File: src/rtl/switch_voq_islip_sched_pkg.sv
// Shared constants and index helpers for the VOQ iSLIP scheduler.
// Index helpers are shared with the crossbar.
package switch_voq_islip_sched_pkg;

  localparam int RADIX_DEF = 4;

  function automatic int ptr_w(input int radix);
    return (radix < 2) ? 1 : $clog2(radix);
  endfunction

  // VOQ indexing: input n, output m
  function automatic int voq_idx(input int n, input int m,
                                 input int radix);
    return n * radix + m;
  endfunction

  // Crossbar indexing: output m, input n
  function automatic int xbar_idx(input int m, input int n,
                                  input int radix);
    return m * radix + n;
  endfunction

  function automatic int wrap_inc(input int v, input int radix);
    return (v + 1 >= radix) ? 0 : v + 1;
  endfunction

endpackage

File: src/rtl/switch_voq_islip_sched_rr_arbiter.sv
// Combinational round-robin select: first request at or after ptr,
// wrapping; returns one-hot grant and its encoded index.
module switch_rr_arbiter
  import switch_voq_islip_sched_pkg::*;
#(
  parameter int RADIX = RADIX_DEF,
  localparam int PTR_WIDTH = ptr_w(RADIX)
) (
  input  logic [RADIX-1:0]     req,
  input  logic [PTR_WIDTH-1:0] ptr,
  output logic [RADIX-1:0]     gnt,
  output logic [PTR_WIDTH-1:0] idx
);

  logic [RADIX-1:0] lo_mask;
  logic [RADIX-1:0] hi_req;
  logic [RADIX-1:0] pick;
  logic [PTR_WIDTH-1:0] enc [RADIX+1];

  // Prefer requests at or above ptr, else wrap to the lowest one
  always_comb begin
    lo_mask = (RADIX'(1) << ptr) - RADIX'(1);
    hi_req  = req & ~lo_mask;
    pick    = (|hi_req) ? hi_req : req;
    gnt     = pick & (~pick + RADIX'(1));
  end

  assign enc[0] = '0;
  for (genvar i = 0; i < RADIX; i++) begin : g_enc
    assign enc[i+1] = enc[i] |
      (gnt[i] ? PTR_WIDTH'(i) : '0);
  end
  assign idx = enc[RADIX];

endmodule

File: src/rtl/switch_voq_islip_sched.sv
// Single-iteration iSLIP matcher with frame-granular hold.
// Connections persist until the output sees its last beat.
module switch_voq_islip_sched
  import switch_voq_islip_sched_pkg::*;
#(
  parameter int RADIX = RADIX_DEF,
  localparam int PTR_WIDTH = ptr_w(RADIX)
) (
  input  logic                   clk,
  input  logic                   rst,
  input  logic [RADIX*RADIX-1:0] voq_req,
  input  logic [RADIX-1:0]       xfer_last,
  output logic [RADIX*RADIX-1:0] match,
  output logic [RADIX-1:0]       match_valid
);

  logic                 out_busy   [RADIX];
  logic                 in_busy    [RADIX];
  logic [PTR_WIDTH-1:0] out_in     [RADIX];
  logic [PTR_WIDTH-1:0] grant_ptr  [RADIX];
  logic [PTR_WIDTH-1:0] accept_ptr [RADIX];

  logic [RADIX-1:0]     g_req [RADIX];
  logic [RADIX-1:0]     g_gnt [RADIX];
  logic [PTR_WIDTH-1:0] g_idx [RADIX];
  logic [RADIX-1:0]     a_req [RADIX];
  logic [RADIX-1:0]     a_gnt [RADIX];
  logic [PTR_WIDTH-1:0] a_idx [RADIX];
  logic [RADIX-1:0]     t_mat [RADIX];
  logic [RADIX-1:0]     r_mat [RADIX];
  logic [RADIX-1:0]     a_any;
  logic [RADIX-1:0]     out_take;
  logic [RADIX-1:0]     rel_in;

  for (genvar m = 0; m < RADIX; m++) begin : g_xy
    for (genvar n = 0; n < RADIX; n++) begin : g_n
      assign g_req[m][n] = voq_req[voq_idx(n, m, RADIX)] &
                           ~in_busy[n] & ~out_busy[m];
      assign a_req[n][m] = g_gnt[m][n];
      assign t_mat[m][n] = a_gnt[n][m];
      assign r_mat[n][m] = xfer_last[m] & out_busy[m] &
                           (out_in[m] == PTR_WIDTH'(n));
      assign match[xbar_idx(m, n, RADIX)] = out_busy[m] &
                           (out_in[m] == PTR_WIDTH'(n));
    end
  end

  for (genvar m = 0; m < RADIX; m++) begin : g_out
    switch_rr_arbiter #(.RADIX(RADIX)) u_grant (
      .req (g_req[m]),
      .ptr (grant_ptr[m]),
      .gnt (g_gnt[m]),
      .idx (g_idx[m])
    );

    assign out_take[m]    = |t_mat[m];
    assign match_valid[m] = out_busy[m];

    // Commit an accepted grant, else release on the last beat
    always_ff @(posedge clk or posedge rst) begin
      if (rst) begin
        out_busy[m]  <= 1'b0;
        out_in[m]    <= '0;
        grant_ptr[m] <= '0;
      end else if (out_take[m]) begin
        out_busy[m]  <= 1'b1;
        out_in[m]    <= g_idx[m];
        grant_ptr[m] <= PTR_WIDTH'(
          wrap_inc(int'(g_idx[m]), RADIX));
      end else if (xfer_last[m]) begin
        out_busy[m]  <= 1'b0;
      end
    end
  end

  for (genvar n = 0; n < RADIX; n++) begin : g_in
    switch_rr_arbiter #(.RADIX(RADIX)) u_accept (
      .req (a_req[n]),
      .ptr (accept_ptr[n]),
      .gnt (a_gnt[n]),
      .idx (a_idx[n])
    );

    assign a_any[n]  = |a_gnt[n];
    assign rel_in[n] = |r_mat[n];

    // Input side of commit/release; busy inputs never accept
    always_ff @(posedge clk or posedge rst) begin
      if (rst) begin
        in_busy[n]    <= 1'b0;
        accept_ptr[n] <= '0;
      end else if (a_any[n]) begin
        in_busy[n]    <= 1'b1;
        accept_ptr[n] <= PTR_WIDTH'(
          wrap_inc(int'(a_idx[n]), RADIX));
      end else if (rel_in[n]) begin
        in_busy[n]    <= 1'b0;
      end
    end
  end

endmodule

File: config.mk
export PLATFORM = ihp-sg13g2
export DESIGN_NAME = switch_voq_islip_sched
export DESIGN_NICKNAME = d
export VERILOG_FILES = /design/src/rtl/switch_voq_islip_sched_pkg.sv /design/src/rtl/switch_voq_islip_sched_rr_arbiter.sv /design/src/rtl/switch_voq_islip_sched.sv
export SDC_FILE = /design/constraint.sdc
export NUM_CORES = 1
export LEC_CHECK = 0
export BUFFER_PORTS_ARGS = -buffer_cell sg13g2_buf_2
export CAP_MARGIN = 40
export CORE_MARGIN = 22
export CORE_UTILIZATION = 42
export DETAILED_ROUTE_END_ITERATION = 10
export SLEW_MARGIN = 40
export SYNTH_ARGS = -nofsm -noshare
export SYNTH_HDL_FRONTEND = slang
export SYNTH_SLANG_ARGS = --single-unit
File: constraint.sdc
create_clock -name clk -period 2.1 [get_ports clk]
set_clock_uncertainty 0.15 [all_clocks]
set_input_delay 0.525 -clock clk [delete_from_list [all_inputs] [get_ports clk]]
set_output_delay 0.525 -clock clk [all_outputs]
set_load 0.01 [all_outputs]
# Word-level counts from Yosys, hierarchy flattened
# Cells that the tools add are included.
dict set report totals {
  regBits 32
  inputBits 22
  out_inout_bits 20
}
dict set report classes {
  add_sub_neg 24
  n_lt_le_gt_ge 8
  eq_ne 12
  shift 8
  mux 56
  bitwise_logic 124
  reduce_logical 32
}
# cell n
set ops {}
lappend ops {{$reduce_or A4 Y1} 20}
lappend ops {{$and A1 B1 Y1} 68}
lappend ops {{$and A4 B4 Y4} 16}
lappend ops {{$not A4 Y4} 16}
lappend ops {{$mux W2} 24}
lappend ops {{$add A4 B1 Y4 const B} 8}
lappend ops {{$mux W4} 8}
lappend ops {{$or A2 B2 Y2} 16}
lappend ops {{$shl A1 B2 Y4 const A} 8}
lappend ops {{$sub A4 B2 Y4 const B} 8}
lappend ops {{$add A2 B1 Y3 const B} 8}
lappend ops {{$ge A3 B3 Y1 const B} 8}
lappend ops {{$mux W1} 24}
lappend ops {{$eq A2 B2 Y1 const B} 8}
lappend ops {{$reduce_bool A2 Y1} 8}
lappend ops {{$eq A2 B1 Y1 const B} 4}
lappend ops {{$logic_not A2 Y1} 4}
lappend ops {{$not A1 Y1} 8}

# Longest topological paths before layout
# Gate-level depths: netlist (run 1).
dict set report depth {
  ltp_word 21
  depth_mapped 12
  mapped_depth_nobuf 8
}

# Modules after synthesis
# Synthesis (run 1) repeated with hierarchy kept, for this count alone.
dict set report unflattened {
  hier_cells 424
  hier_area_um2 5441.0
}
# module instances cells_each area_per_inst_um2
set by_module_without_submodules {}
lappend by_module_without_submodules {switch_voq_islip_sched 1 184 3089.9}
lappend by_module_without_submodules {switch_rr_arbiter 8 30 293.9}

# Worst setup path after synthesis (run 1)
# OpenSTA, ideal clock, no wires.
dict set report synth_path {
  path_kind {input to register}
  startpoint {in voq_req[3]}
  endpoint {reg grant_ptr[7] (netlist bit)}
  t_arrival_ps 1577
  required_time_ps 1832
  path_slack_ps 255
  cell_stages 11
  path_buffers 3
  cell_sequence {nor2b_1 buf_2 a21o_1 a221oi_1 buf_2 o21ai_1 a22oi_1 and3_1 buf_2 and4_1 nor2_1}
}
dict set report synth_between {
  elab_chain_cells 15
  elab_cells_between_ends 33
  classes_between {add/sub (5); mux (5); bitwise (17); reduce/logical (6)}
}
# element line_no
set synth_lines {}
lappend synth_lines {{from (decl)} switch_voq_islip_sched.sv:11} ;# input logic [RADIX*RADIX-1:0] voq_req,
lappend synth_lines {{$and A1 B1 Y1 *} switch_voq_islip_sched.sv:37} ;# assign g_req[m][n] = voq_req[voq_idx(n, m, RADIX)] &
lappend synth_lines {{$and A1 B1 Y1 *} switch_voq_islip_sched.sv:38} ;# ~in_busy[n] & ~out_busy[m];
lappend synth_lines {{$and A4 B4 Y4} switch_voq_islip_sched_rr_arbiter.sv:23} ;# hi_req = req & ~lo_mask;
lappend synth_lines {{$reduce_or A4 Y1} switch_voq_islip_sched_rr_arbiter.sv:24} ;# pick = (|hi_req) ? hi_req : req;
lappend synth_lines {{$mux W4 *} switch_voq_islip_sched_rr_arbiter.sv:24}
lappend synth_lines {{$not A4 Y4} switch_voq_islip_sched_rr_arbiter.sv:25} ;# gnt = pick & (~pick + RADIX'(1));
lappend synth_lines {{$add A4 B1 Y4} switch_voq_islip_sched_rr_arbiter.sv:25}
lappend synth_lines {{$and A4 B4 Y4 *} switch_voq_islip_sched_rr_arbiter.sv:25}
lappend synth_lines {{$and A4 B4 Y4} switch_voq_islip_sched_rr_arbiter.sv:23}
lappend synth_lines {{$reduce_or A4 Y1} switch_voq_islip_sched_rr_arbiter.sv:24}
lappend synth_lines {{$mux W4} switch_voq_islip_sched_rr_arbiter.sv:24}
lappend synth_lines {{$not A4 Y4} switch_voq_islip_sched_rr_arbiter.sv:25}
lappend synth_lines {{$add A4 B1 Y4} switch_voq_islip_sched_rr_arbiter.sv:25}
lappend synth_lines {{$and A4 B4 Y4} switch_voq_islip_sched_rr_arbiter.sv:25}
lappend synth_lines {{$reduce_or A4 Y1 *} switch_voq_islip_sched.sv:56} ;# assign out_take[m] = |t_mat[m];
lappend synth_lines {{to (signal, indexed assignment)} switch_voq_islip_sched.sv:68} ;# grant_ptr[m] <= PTR_WIDTH'(
lappend synth_lines {{to (decl)} switch_voq_islip_sched.sv:20} ;# logic [PTR_WIDTH-1:0] grant_ptr [RADIX];
# Mark *: on every way between the ends. The rest lies on a longest branch, timed or not.
# A chain may end at the register's enable or synchronous reset.

# Worst setup path after layout (run 1)
dict set report layout_path {
  startpoint {reg in_busy[1] (netlist bit)}
  endpoint {reg grant_ptr[7] (netlist bit)}
}
dict set report layout_between {
  elab_chain_cells 16
  elab_cells_between_ends 66
  classes_between {add/sub (9); order compare (1); mux (12); bitwise (35); reduce/logical (9)}
}
# element line_no
set layout_lines {}
lappend layout_lines {{from (decl)} switch_voq_islip_sched.sv:18} ;# logic in_busy [RADIX];
lappend layout_lines {{from (signal, indexed assignment)} switch_voq_islip_sched.sv:90} ;# in_busy[n] <= 1'b0;
lappend layout_lines {{from (signal, indexed assignment)} switch_voq_islip_sched.sv:93} ;# in_busy[n] <= 1'b1;
lappend layout_lines {{from (signal, indexed assignment)} switch_voq_islip_sched.sv:97} ;# in_busy[n] <= 1'b0;
lappend layout_lines {{$not A1 Y1 *} switch_voq_islip_sched.sv:38}
lappend layout_lines {{$and A1 B1 Y1} switch_voq_islip_sched.sv:37}
lappend layout_lines {{$and A1 B1 Y1} switch_voq_islip_sched.sv:38}
lappend layout_lines {{$and A4 B4 Y4} switch_voq_islip_sched_rr_arbiter.sv:23}
lappend layout_lines {{$reduce_or A4 Y1} switch_voq_islip_sched_rr_arbiter.sv:24}
lappend layout_lines {{$mux W4} switch_voq_islip_sched_rr_arbiter.sv:24}
lappend layout_lines {{$not A4 Y4} switch_voq_islip_sched_rr_arbiter.sv:25}
lappend layout_lines {{$add A4 B1 Y4} switch_voq_islip_sched_rr_arbiter.sv:25}
lappend layout_lines {{$and A4 B4 Y4} switch_voq_islip_sched_rr_arbiter.sv:25}
lappend layout_lines {{$and A4 B4 Y4} switch_voq_islip_sched_rr_arbiter.sv:23}
lappend layout_lines {{$reduce_or A4 Y1} switch_voq_islip_sched_rr_arbiter.sv:24}
lappend layout_lines {{$mux W4} switch_voq_islip_sched_rr_arbiter.sv:24}
lappend layout_lines {{$not A4 Y4} switch_voq_islip_sched_rr_arbiter.sv:25}
lappend layout_lines {{$add A4 B1 Y4} switch_voq_islip_sched_rr_arbiter.sv:25}
lappend layout_lines {{$and A4 B4 Y4} switch_voq_islip_sched_rr_arbiter.sv:25}
lappend layout_lines {{$reduce_or A4 Y1} switch_voq_islip_sched.sv:56}
# Marks and branches as above.

==> impl_metrics.json, run 1 <==
{
  "ys_seq_area_frac": 0.283,
  "holdPathEnd": "accept_ptr[4]",
  "pre_cts_ws_ps": -24.4,
  "grt-ovfl-total": 0,
  "fillers": 864,
  "insertion_delay_ps": 230,
  "die_h_um": 159,
  "routabilityCongestion": 0.494,
  "rr_endpoint": "grant_ptr[7]",
  "start_kind": "flop",
  "yosysWarnings": 1,
  "synth_top_flop_cell": "dfrbpq_1",
  "cts_sinks": 32,
  "drv_fanout": 0,
  "fin_crit_sh": 0.935,
  "ant_nets": 0,
  "area_delta_synth_final_pct": 6.26,
  "place_area_mm2": 0.00575,
  "status": "completed",
  "wl_per_cell_um": 26.9,
  "design_area_mm2": 0.00588,
  "clockBufferDepth": 2,
  "antenna_found_initial": 0,
  "ys_top_cells_by_count": "47 x o21ai_1, 43 x nand2_1, 36 x nor2_1, 34 x a21oi_1, 32 x dfrbpq_1",
  "crit_type": "flop to flop",
  "grt_use_total": 0.0703,
  "synth.net_count": 455,
  "reg2reg_slack_ps": 140,
  "setup_ws_ps": 136,
  "synthesis.area_mm2": 0.00553,
  "fin_util": 0.454,
  "yosysMostFrequentCell": "o21ai_1",
  "syn_avg_cell_area_um2": 12.8,
  "hp-start": "accept_ptr[5]",
  "hold_viol_final": 0,
  "slew_headroom": 0.857,
  "synth-seq-cells": 32,
  "crit_arrival_ps": 1930,
  "synthDominantCellAreaShare": 0.283,
  "hold_depth": 1,
  "vias_per_cell": 6.61,
  "grt_pass1_vias": 3162,
  "tightest_slew_ps": 360,
  "initial_core_util": 0.427,
  "multiInputGateArea_mm2": 0.00328,
  "synth_area_leaders": "dfrbpq_1 28%, o21ai_1 7.7%, nand2_1 5.6%",
  "ir_worst_vdd_mv": 9.57,
  "grt_max_degree": 9,
  "hold_path.class": "flop to flop",
  "nWellTaps": 0,
  "rsz0062_at_grt": "false",
  "cp_max_fo": 6,
  "htreeDepth": 3,
  "cts_tree": "built",
  "end_kind": "flop",
  "r2r_start": "in_busy[1]",
  "maxSlewViolCount": 0,
  "yosysTopAreaCell": "dfrbpq_1",
  "boundaryPins": 42,
  "clockRootBuffer": "buf_4",
  "synth.distinct_cells": 34,
  "tns_ps": 0,
  "crit_required_ps": 2070,
  "wirelength_um": 13300,
  "grt_first_pass_wirelength_um": 20300,
  "rr_worst_depth": 10,
  "cts_resized": 0,
  "core_area_mm2": 0.0130,
  "post-cts-setup-buffer-count": 0,
  "port_buffers": 41,
  "fmax_ghz": 0.509,
  "hpwl_um": 10900,
  "drv_cap": 0,
  "die_width_um": 159,
  "nets": 519,
  "drcViolationCount": 0,
  "vias": 3273,
  "period_minus_slack_ps": 1960,
  "die_area_mm2": 0.0252,
  "dr.pass1.iters": 4,
  "seqCellArea_mm2": 0.00157,
  "row_count": 30,
  "finalSetupViolCount": 0,
  "drt_iter0_markers": 316,
  "leakage_nw": 457,
  "diodes": 0,
  "power.total_mw": 3.72,
  "powerDensity_mw_per_mm2": 632,
  "cts_hold_buf": 0,
  "cts_buffers": 9,
  "netlist_instances": 433,
  "cts.clk_slew.worst_paths_ps": 40,
  "drive_gt1_frac": 0.160
}
-- registers in the layout (all words and copies together), names as in the netlist --
signal / cells
accept_ptr: 8
grant_ptr: 8
out_in: 8
in_busy: 4
match_valid: 4
-- how the worst max path moves through the flow --
stage / slack, ps / from / end / cells after the start
2_1_floorplan: 260 / voq_req[3] / grant_ptr[7] / 11
3_3_place_gp: 20 / voq_req[11] / grant_ptr[2] / 10
3_5_place_dp: -20 / voq_req[3] / out_in[1] / 10
4_1_cts: 140 / in_busy[1] / grant_ptr[7] / 10
5_1_grt: 30 / in_busy[1] / grant_ptr[2] / 10
6_report: 140 / in_busy[1] / grant_ptr[7] / 10
-- per-layer routing --
| metal | GRT usage | up-vias | routed length [um] |
|---|---|---|---|
| Metal1 | - | 1652 | - |
| Metal2 | 0.179 | 1515 | 6860 |
| Metal3 | 0.109 | 104 | 5860 |
| Metal4 | 0.00161 | 2 | 580 |
| Metal5 | 0 | - | 6 |
-- logic make-up after synthesis --
family | after synthesis | share of synthesized area
compound gates | 131 | 0.245
mux | 3 | 0.00984
flops | 32 | 0.283
simple gates | 205 | 0.339
buf+inv | 62 | 0.124
-- area by class of cell --
| cell class | count | area share |
|---|---|---|
| multi-input combinational | 339 | 0.558 |
| clock buffer | 9 | 0.0222 |
| inverter | 28 | 0.0265 |
| timing repair buffer | 87 | 0.127 |
| sequential | 32 | 0.267 |
-- critical path, stage by stage, from the launching register on --
cell	delay, ps
dfrbpq_1	220
buf_1	210
nor2b_2	120
a21o_1	140
a221oi_1	190
buf_2	170
o21ai_1	70
a22oi_1	150
and3_1	210
and4_1	180
nor2_1	40
-- power breakdown --
part / internal (mW) / switching [mW]
Clock: 0.157 / 0.152
Sequential: 1.27 / 0.260
Combinational: 0.799 / 1.08
-- per-stage QoR --
stage / std cells / hold slack (ps)
2_1_floorplan: 433 / 148
3_3_place_gp: 486 / 136
3_5_place_dp: 486 / 143
4_1_cts: 495 / 157
5_1_grt: 495 / 172
6_report: 495 / 155
-- layout by cell type (no fill, tap or decap) --
cell       n
nor4_2     2
buf_1     34
nand3_1   13
nand2b_2   5
nor2_1    36
nor2_2     1
a221oi_1  12
buf_2     50
mux2_1     3
nand2_1   43
or4_1      3
a22oi_1   22
inv_1     26
nand4_1    4
and2_1     9
and3_1     6
inv_2      2
dfrbpq_1  32
nor2b_2    5
a21o_1    15
nor3_1    19
buf_4     12
or2_2      1
nand3b_1   5
nand2b_1  20
a21oi_2    1
a21oi_1   34
o21ai_1   47
or3_1      2
and4_1     2
nor2b_1   21
or2_1      8
No activity file was read; power rests on OpenSTA's default activity.
==> inputs of run 2 (changes only) <==
Settings changed: CORE_UTILIZATION 42 to 60, PLACE_DENSITY set to 0.82.
==> run 2 against run 1 <==
Net effect:
- die area fell by 22%
- setup slack improved by 38 ps
- via count up 2.4%
- cell count shrank 0.81%
- sequential share of layout area increased by 0.21 points
- sequential power is essentially flat
- utilization is 19 points higher
- largest cell class unchanged
==> impl_metrics.json, run 2 (synthesis results as in run 1) <==
{
  "diodes": 0,
  "nWellTaps": 0,
  "final_cell_mix": "49 x buf_2, 47 x o21ai_1, 43 x nand2_1, 36 x nor2_1, 34 x a21oi_1",
  "area_delta_synth_final_pct": 5.44,
  "cpLargestDelayFamily": "compound AO/OA/AOI/OAI gates",
  "setup_ws_ps": 174,
  "die_width_um": 140,
  "initial_core_util": 0.613,
  "final_common_cell": "buf_2",
  "rsz0062_at_grt": "false",
  "metal3_length_um": 5230,
  "dr.pass1.iters": 5,
  "cts_hold_buf": 0,
  "port_buffers": 41,
  "leakage_nw": 228,
  "core_area_mm2": 0.00903,
  "top_regs": "accept_ptr (8), grant_ptr (8), out_in (8)",
  "wirelength_um": 12800,
  "hold_path.class": "flop to flop",
  "cts_tree": "built",
  "cts.clk_slew.worst_paths_ps": 40,
  "htreeDepth": 3,
  "status": "completed",
  "finalSetupViolCount": 0,
  "slew_headroom": 0.845,
  "grt_first_pass_wirelength_um": 19900,
  "drt_iter0_markers": 283,
  "drive_gt1_frac": 0.155,
  "die_area_mm2": 0.0196,
  "fin_crit_sh": 0.917,
  "insertion_delay_ps": 230,
  "vias": 3350,
  "clockBufferDepth": 2,
  "crit_chain": "buf_2, nor2b_1, buf_1, nand3_1, a22oi_1, o21ai_1, a221oi_1, buf_1, nor3_1, nor3_1",
  "cp_max_fo": 7,
  "cts_sinks": 32,
  "crit_arrival_ps": 1860,
  "wl_per_cell_um": 26.0,
  "wl_metal4_um": 999,
  "antenna_found_initial": 0,
  "hpwl_um": 10300,
  "clockRootBuffer": "buf_4",
  "cts_buffers": 9,
  "pre_cts_ws_ps": -46.8,
  "ant_nets": 0,
  "tightest_slew_ps": 388,
  "boundaryPins": 42,
  "period_minus_slack_ps": 1930,
  "maxSlewViolCount": 0,
  "die_h_um": 140,
  "tns_ps": 0,
  "crit_path_max_incr_delay_ps": 260,
  "cp_slowest_cell": "dfrbpq_1",
  "end_kind": "flop",
  "crit_type": "flop to flop",
  "row_count": 25,
  "wl_metal2_um": 6540,
  "start_kind": "flop",
  "grt-ovfl-total": 0,
  "fillers": 492,
  "grt_pass1_vias": 3176,
  "post-cts-setup-buffer-count": 0,
  "crit_buf_inv": 3,
  "crit_required_ps": 2040,
  "drcViolationCount": 0,
  "nets": 515,
  "powerDensity_mw_per_mm2": 631,
  "routabilityCongestion": 0.504,
  "grt_use_total": 0.0907,
  "vias_per_cell": 6.82,
  "drv_cap": 0,
  "fmax_ghz": 0.519,
  "drv_fanout": 0,
  "grt_max_degree": 9,
  "ir_worst_vdd_mv": 5.74,
  "hold_viol_final": 0
}
==> run 2: final cells by class <==
type                       count  area [um^2]  area share
timing repair buffer          83          699       0.120
clock buffer                   9          131      0.0224
multi-input combinational    339         3280       0.562
sequential                    32         1570       0.269
inverter                      28          156      0.0267
==> run 2: per-stage QoR <==
stage	area [um^2]	hold slack [ps]	instances	utilization	total power [mW]
floorplan	5530	148	433	-	3.02
finish	5830	193	491	0.646	3.68
detailed placement	5700	184	482	0.632	3.33
global route	5830	215	491	0.646	3.93
CTS	5830	196	491	0.646	3.65
global placement	5700	179	482	0.632	3.28
==> run 2: routing by layer <==
metal | vias to the layer above | track usage | part of all wire
Metal1 | 1640 | - | -
Metal4 | 2 | 0.00289 | 0.078
Metal5 | - | 0 | 0.000078
Metal2 | 1531 | 0.247 | 0.51
Metal3 | 177 | 0.128 | 0.41
==> run 2: worst paths after layout <==
path                            start  cells after the start  slack (ps)              to
max                        in_busy[3]                     10         170    grant_ptr[5]
min                         out_in[6]                      2         190       out_in[6]
max reg2reg                in_busy[3]                     10         170    grant_ptr[5]
min reg2reg                 out_in[6]                      2         190       out_in[6]
max in group asynchronous         rst                      3        1000  match_valid[1]
min in group asynchronous         rst                      2         480       out_in[4]
==> run 2: where the power goes <==
group | switching, mW | internal [mW]
logic | 1.04 | 0.783
registers | 0.280 | 1.27
clock network | 0.152 | 0.157
==> run 2: tightest hold or removal path, cell delays in order, from the launching register on <==
cell      delay [ps]
dfrbpq_1         210
inv_1             40
a21oi_1           50
==> run 2: timing repair <==
action	4_1_cts	5_1_grt
hold endpoints to repair	0	0
gates resized for setup	0	1
endpoints found under the setup margin	0	2
==> inputs of run 3 (changes only) <==
Settings changed: RECOVER_POWER set to 25, SYNTH_HIERARCHICAL set to 1.
==> run 3 against run 2 <==
Net effect:
- total power shrank 4.4%
- setup slack lost 160 ps
- clock-buffer cell count unchanged
- sequential cell count stayed put
- final area rose by 17%
- critical path type is now input pin to flop
- largest power group unchanged
- highest routed layer unchanged
==> impl_metrics.json, run 3 <==
{
  "p_int_mw": 2.14,
  "switching_share": 0.391,
  "finalSetupViolCount": 0,
  "crit_required_ps": 2040,
  "crit_type": "input pin to flop",
  "hpwl_um": 10600,
  "yosysMostFrequentCell": "inv_1",
  "cts.clk_slew.worst_paths_ps": 40,
  "syn_avg_cell_area_um2": 12.8,
  "end_kind": "flop",
  "initial_core_util": 0.606,
  "synthDominantCellAreaShare": 0.288,
  "maxSlewViolCount": 0,
  "nWellTaps": 0,
  "die_area_mm2": 0.0194,
  "hold_depth": 2,
  "cts_buffers": 9,
  "drv_fanout": 0,
  "clockPowerShare": 0.088,
  "htreeDepth": 3,
  "instances_no_fill": 590,
  "port_buffers": 41,
  "start_kind": "input pin",
  "core_area_mm2": 0.00898,
  "antenna_found_initial": 0,
  "crit_arrival_ps": 2030,
  "grt_use_total": 0.0939,
  "design_area_mm2": 0.00683,
  "grt_first_pass_wirelength_um": 21100,
  "fmax_ghz": 0.479,
  "drv_cap": 0,
  "power_switching_mw": 1.37,
  "row_count": 25,
  "leakage_nw": 173,
  "yosysWarnings": 11,
  "vias": 3693,
  "fin_crit_sh": 0.994,
  "final_cell_mix": "114 x buf_1, 64 x inv_1, 50 x o21ai_1, 50 x buf_2, 36 x nand2_1",
  "hold_path.class": "flop to flop",
  "nets": 614,
  "insertion_delay_ps": 230,
  "synthesis.area_mm2": 0.00544,
  "netlist_instances": 424,
  "synth_top_flop_cell": "dfrbpq_1",
  "slew_headroom": 0.861,
  "period_minus_slack_ps": 2090,
  "cts_tree": "built",
  "dr.pass1.iters": 5,
  "power.total_mw": 3.52,
  "cts_sinks": 32,
  "place_area_mm2": 0.00651,
  "synth_area_leaders": "dfrbpq_1 29%, a221oi_1 8.5%, o21ai_1 8.3%",
  "rr_worst_depth": 15,
  "clockRootBuffer": "buf_4",
  "tns_ps": 0,
  "ys_top_cells_by_count": "66 x inv_1, 50 x o21ai_1, 37 x nor3_1, 36 x nand2_1",
  "routabilityCongestion": 0.547,
  "p_comb_frac": 0.508,
  "yosysTopAreaCell": "dfrbpq_1",
  "clockBufferDepth": 2,
  "status": "completed",
  "area_delta_synth_final_pct": 25.6,
  "diodes": 0,
  "drive_gt1_frac": 0.193,
  "die_width_um": 139,
  "grt-ovfl-total": 0,
  "fin_util": 0.761,
  "vias_per_cell": 6.26,
  "dp_cells": 568,
  "ys_seq_area_frac": 0.288,
  "wirelength_um": 13300,
  "synth-seq-cells": 32,
  "hold_viol_final": 0,
  "final_common_cell": "buf_1",
  "wl_per_cell_um": 22.6,
  "die_h_um": 139,
  "drt_iter0_markers": 311,
  "power_frac_seq": 0.404,
  "ant_nets": 0,
  "synth.net_count": 446,
  "grt_max_degree": 9,
  "top_regs": "accept_ptr (8), grant_ptr (8), out_in (8)",
  "tightest_slew_ps": 349,
  "powerDensity_mw_per_mm2": 515,
  "grt_pass1_vias": 3426,
  "drcViolationCount": 0,
  "synth.distinct_cells": 24,
  "ir_worst_vdd_mv": 4.68,
  "cp_max_fo": 5,
  "boundaryPins": 42
}
## run 3: final cells by class
| class | count | area (um^2) |
|---|---|---|
| timing repair buffer | 168 | 1380 |
| inverter | 66 | 374 |
| sequential | 32 | 1570 |
| multi-input combinational | 315 | 3390 |
| fill | 432 | 2150 |
| clock buffer | 9 | 131 |
## run 3: per-layer routing
metal	routed length [um]	part of all wire	global-route usage
Metal5	4	0.00030	0
Metal4	1130	0.085	0.00218
Metal3	5040	0.38	0.127
Metal2	7170	0.54	0.265
## run 3: critical path, cell delays in order
cell	delay (ps)
buf_2	50
inv_1	40
nor3_2	170
inv_2	80
buf_1	80
a22oi_1	100
o21ai_1	130
buf_1	100
inv_1	50
buf_1	110
a21oi_1	60
nor3_2	160
buf_1	110
nor4_2	50
buf_2	120
buf_1	90
o21ai_1	40
## run 3: stage by stage
step	hold WS, ps	worst slack (ps)
after global routing	234	-57.8
after floorplan	142	-15.6
after global placement	172	-154
final	203	12.5
after CTS	209	33.0
after detailed placement	198	-262
## run 3: power groups by stage
stage / sequential (mW) / clock (mW) / combinational (mW)
after global routing: 1.46 / 0.335 / 1.95
after CTS: 1.41 / 0.313 / 1.67
after detailed placement: 1.41 / 0 / 1.63
after global placement: 1.40 / 0 / 1.56
after floorplan: 1.35 / 0 / 1.24
final: 1.42 / 0.310 / 1.79
## run 3: cell families (layout without fill, tap and decap cells)
| family | Yosys count | in the layout | share of synthesized area |
|---|---|---|---|
| AOI/OAI and AO/OA | 123 | 123 | 0.240 |
| and+or+nand+nor | 175 | 175 | 0.309 |
| DFF | 32 | 32 | 0.288 |
| buffers and inverters | 77 | 243 | 0.111 |
| muxes | 9 | 9 | 0.0300 |
| xor gates and xnor gates | 8 | 8 | 0.0213 |
## run 3: worst paths after layout
kind | start | endpoint | slack [ps]
max in group asynchronous | rst | out_in[6] | 850
min in group asynchronous | rst | out_in[5] | 440
max | voq_req[10] | in_busy[3] | 10
min | out_in[6] | out_in[6] | 200
min reg2reg | out_in[6] | out_in[6] | 200
max reg2reg | in_busy[1] | in_busy[3] | 100
## run 3: what timing repair did
item | 4_1_cts | 5_1_grt
pin swaps | 2 | 10
endpoints found under the setup margin | 3 | 26
setup buffers | 2 | 11
resized for setup | 1 | 9
hold buffers | 0 | 0
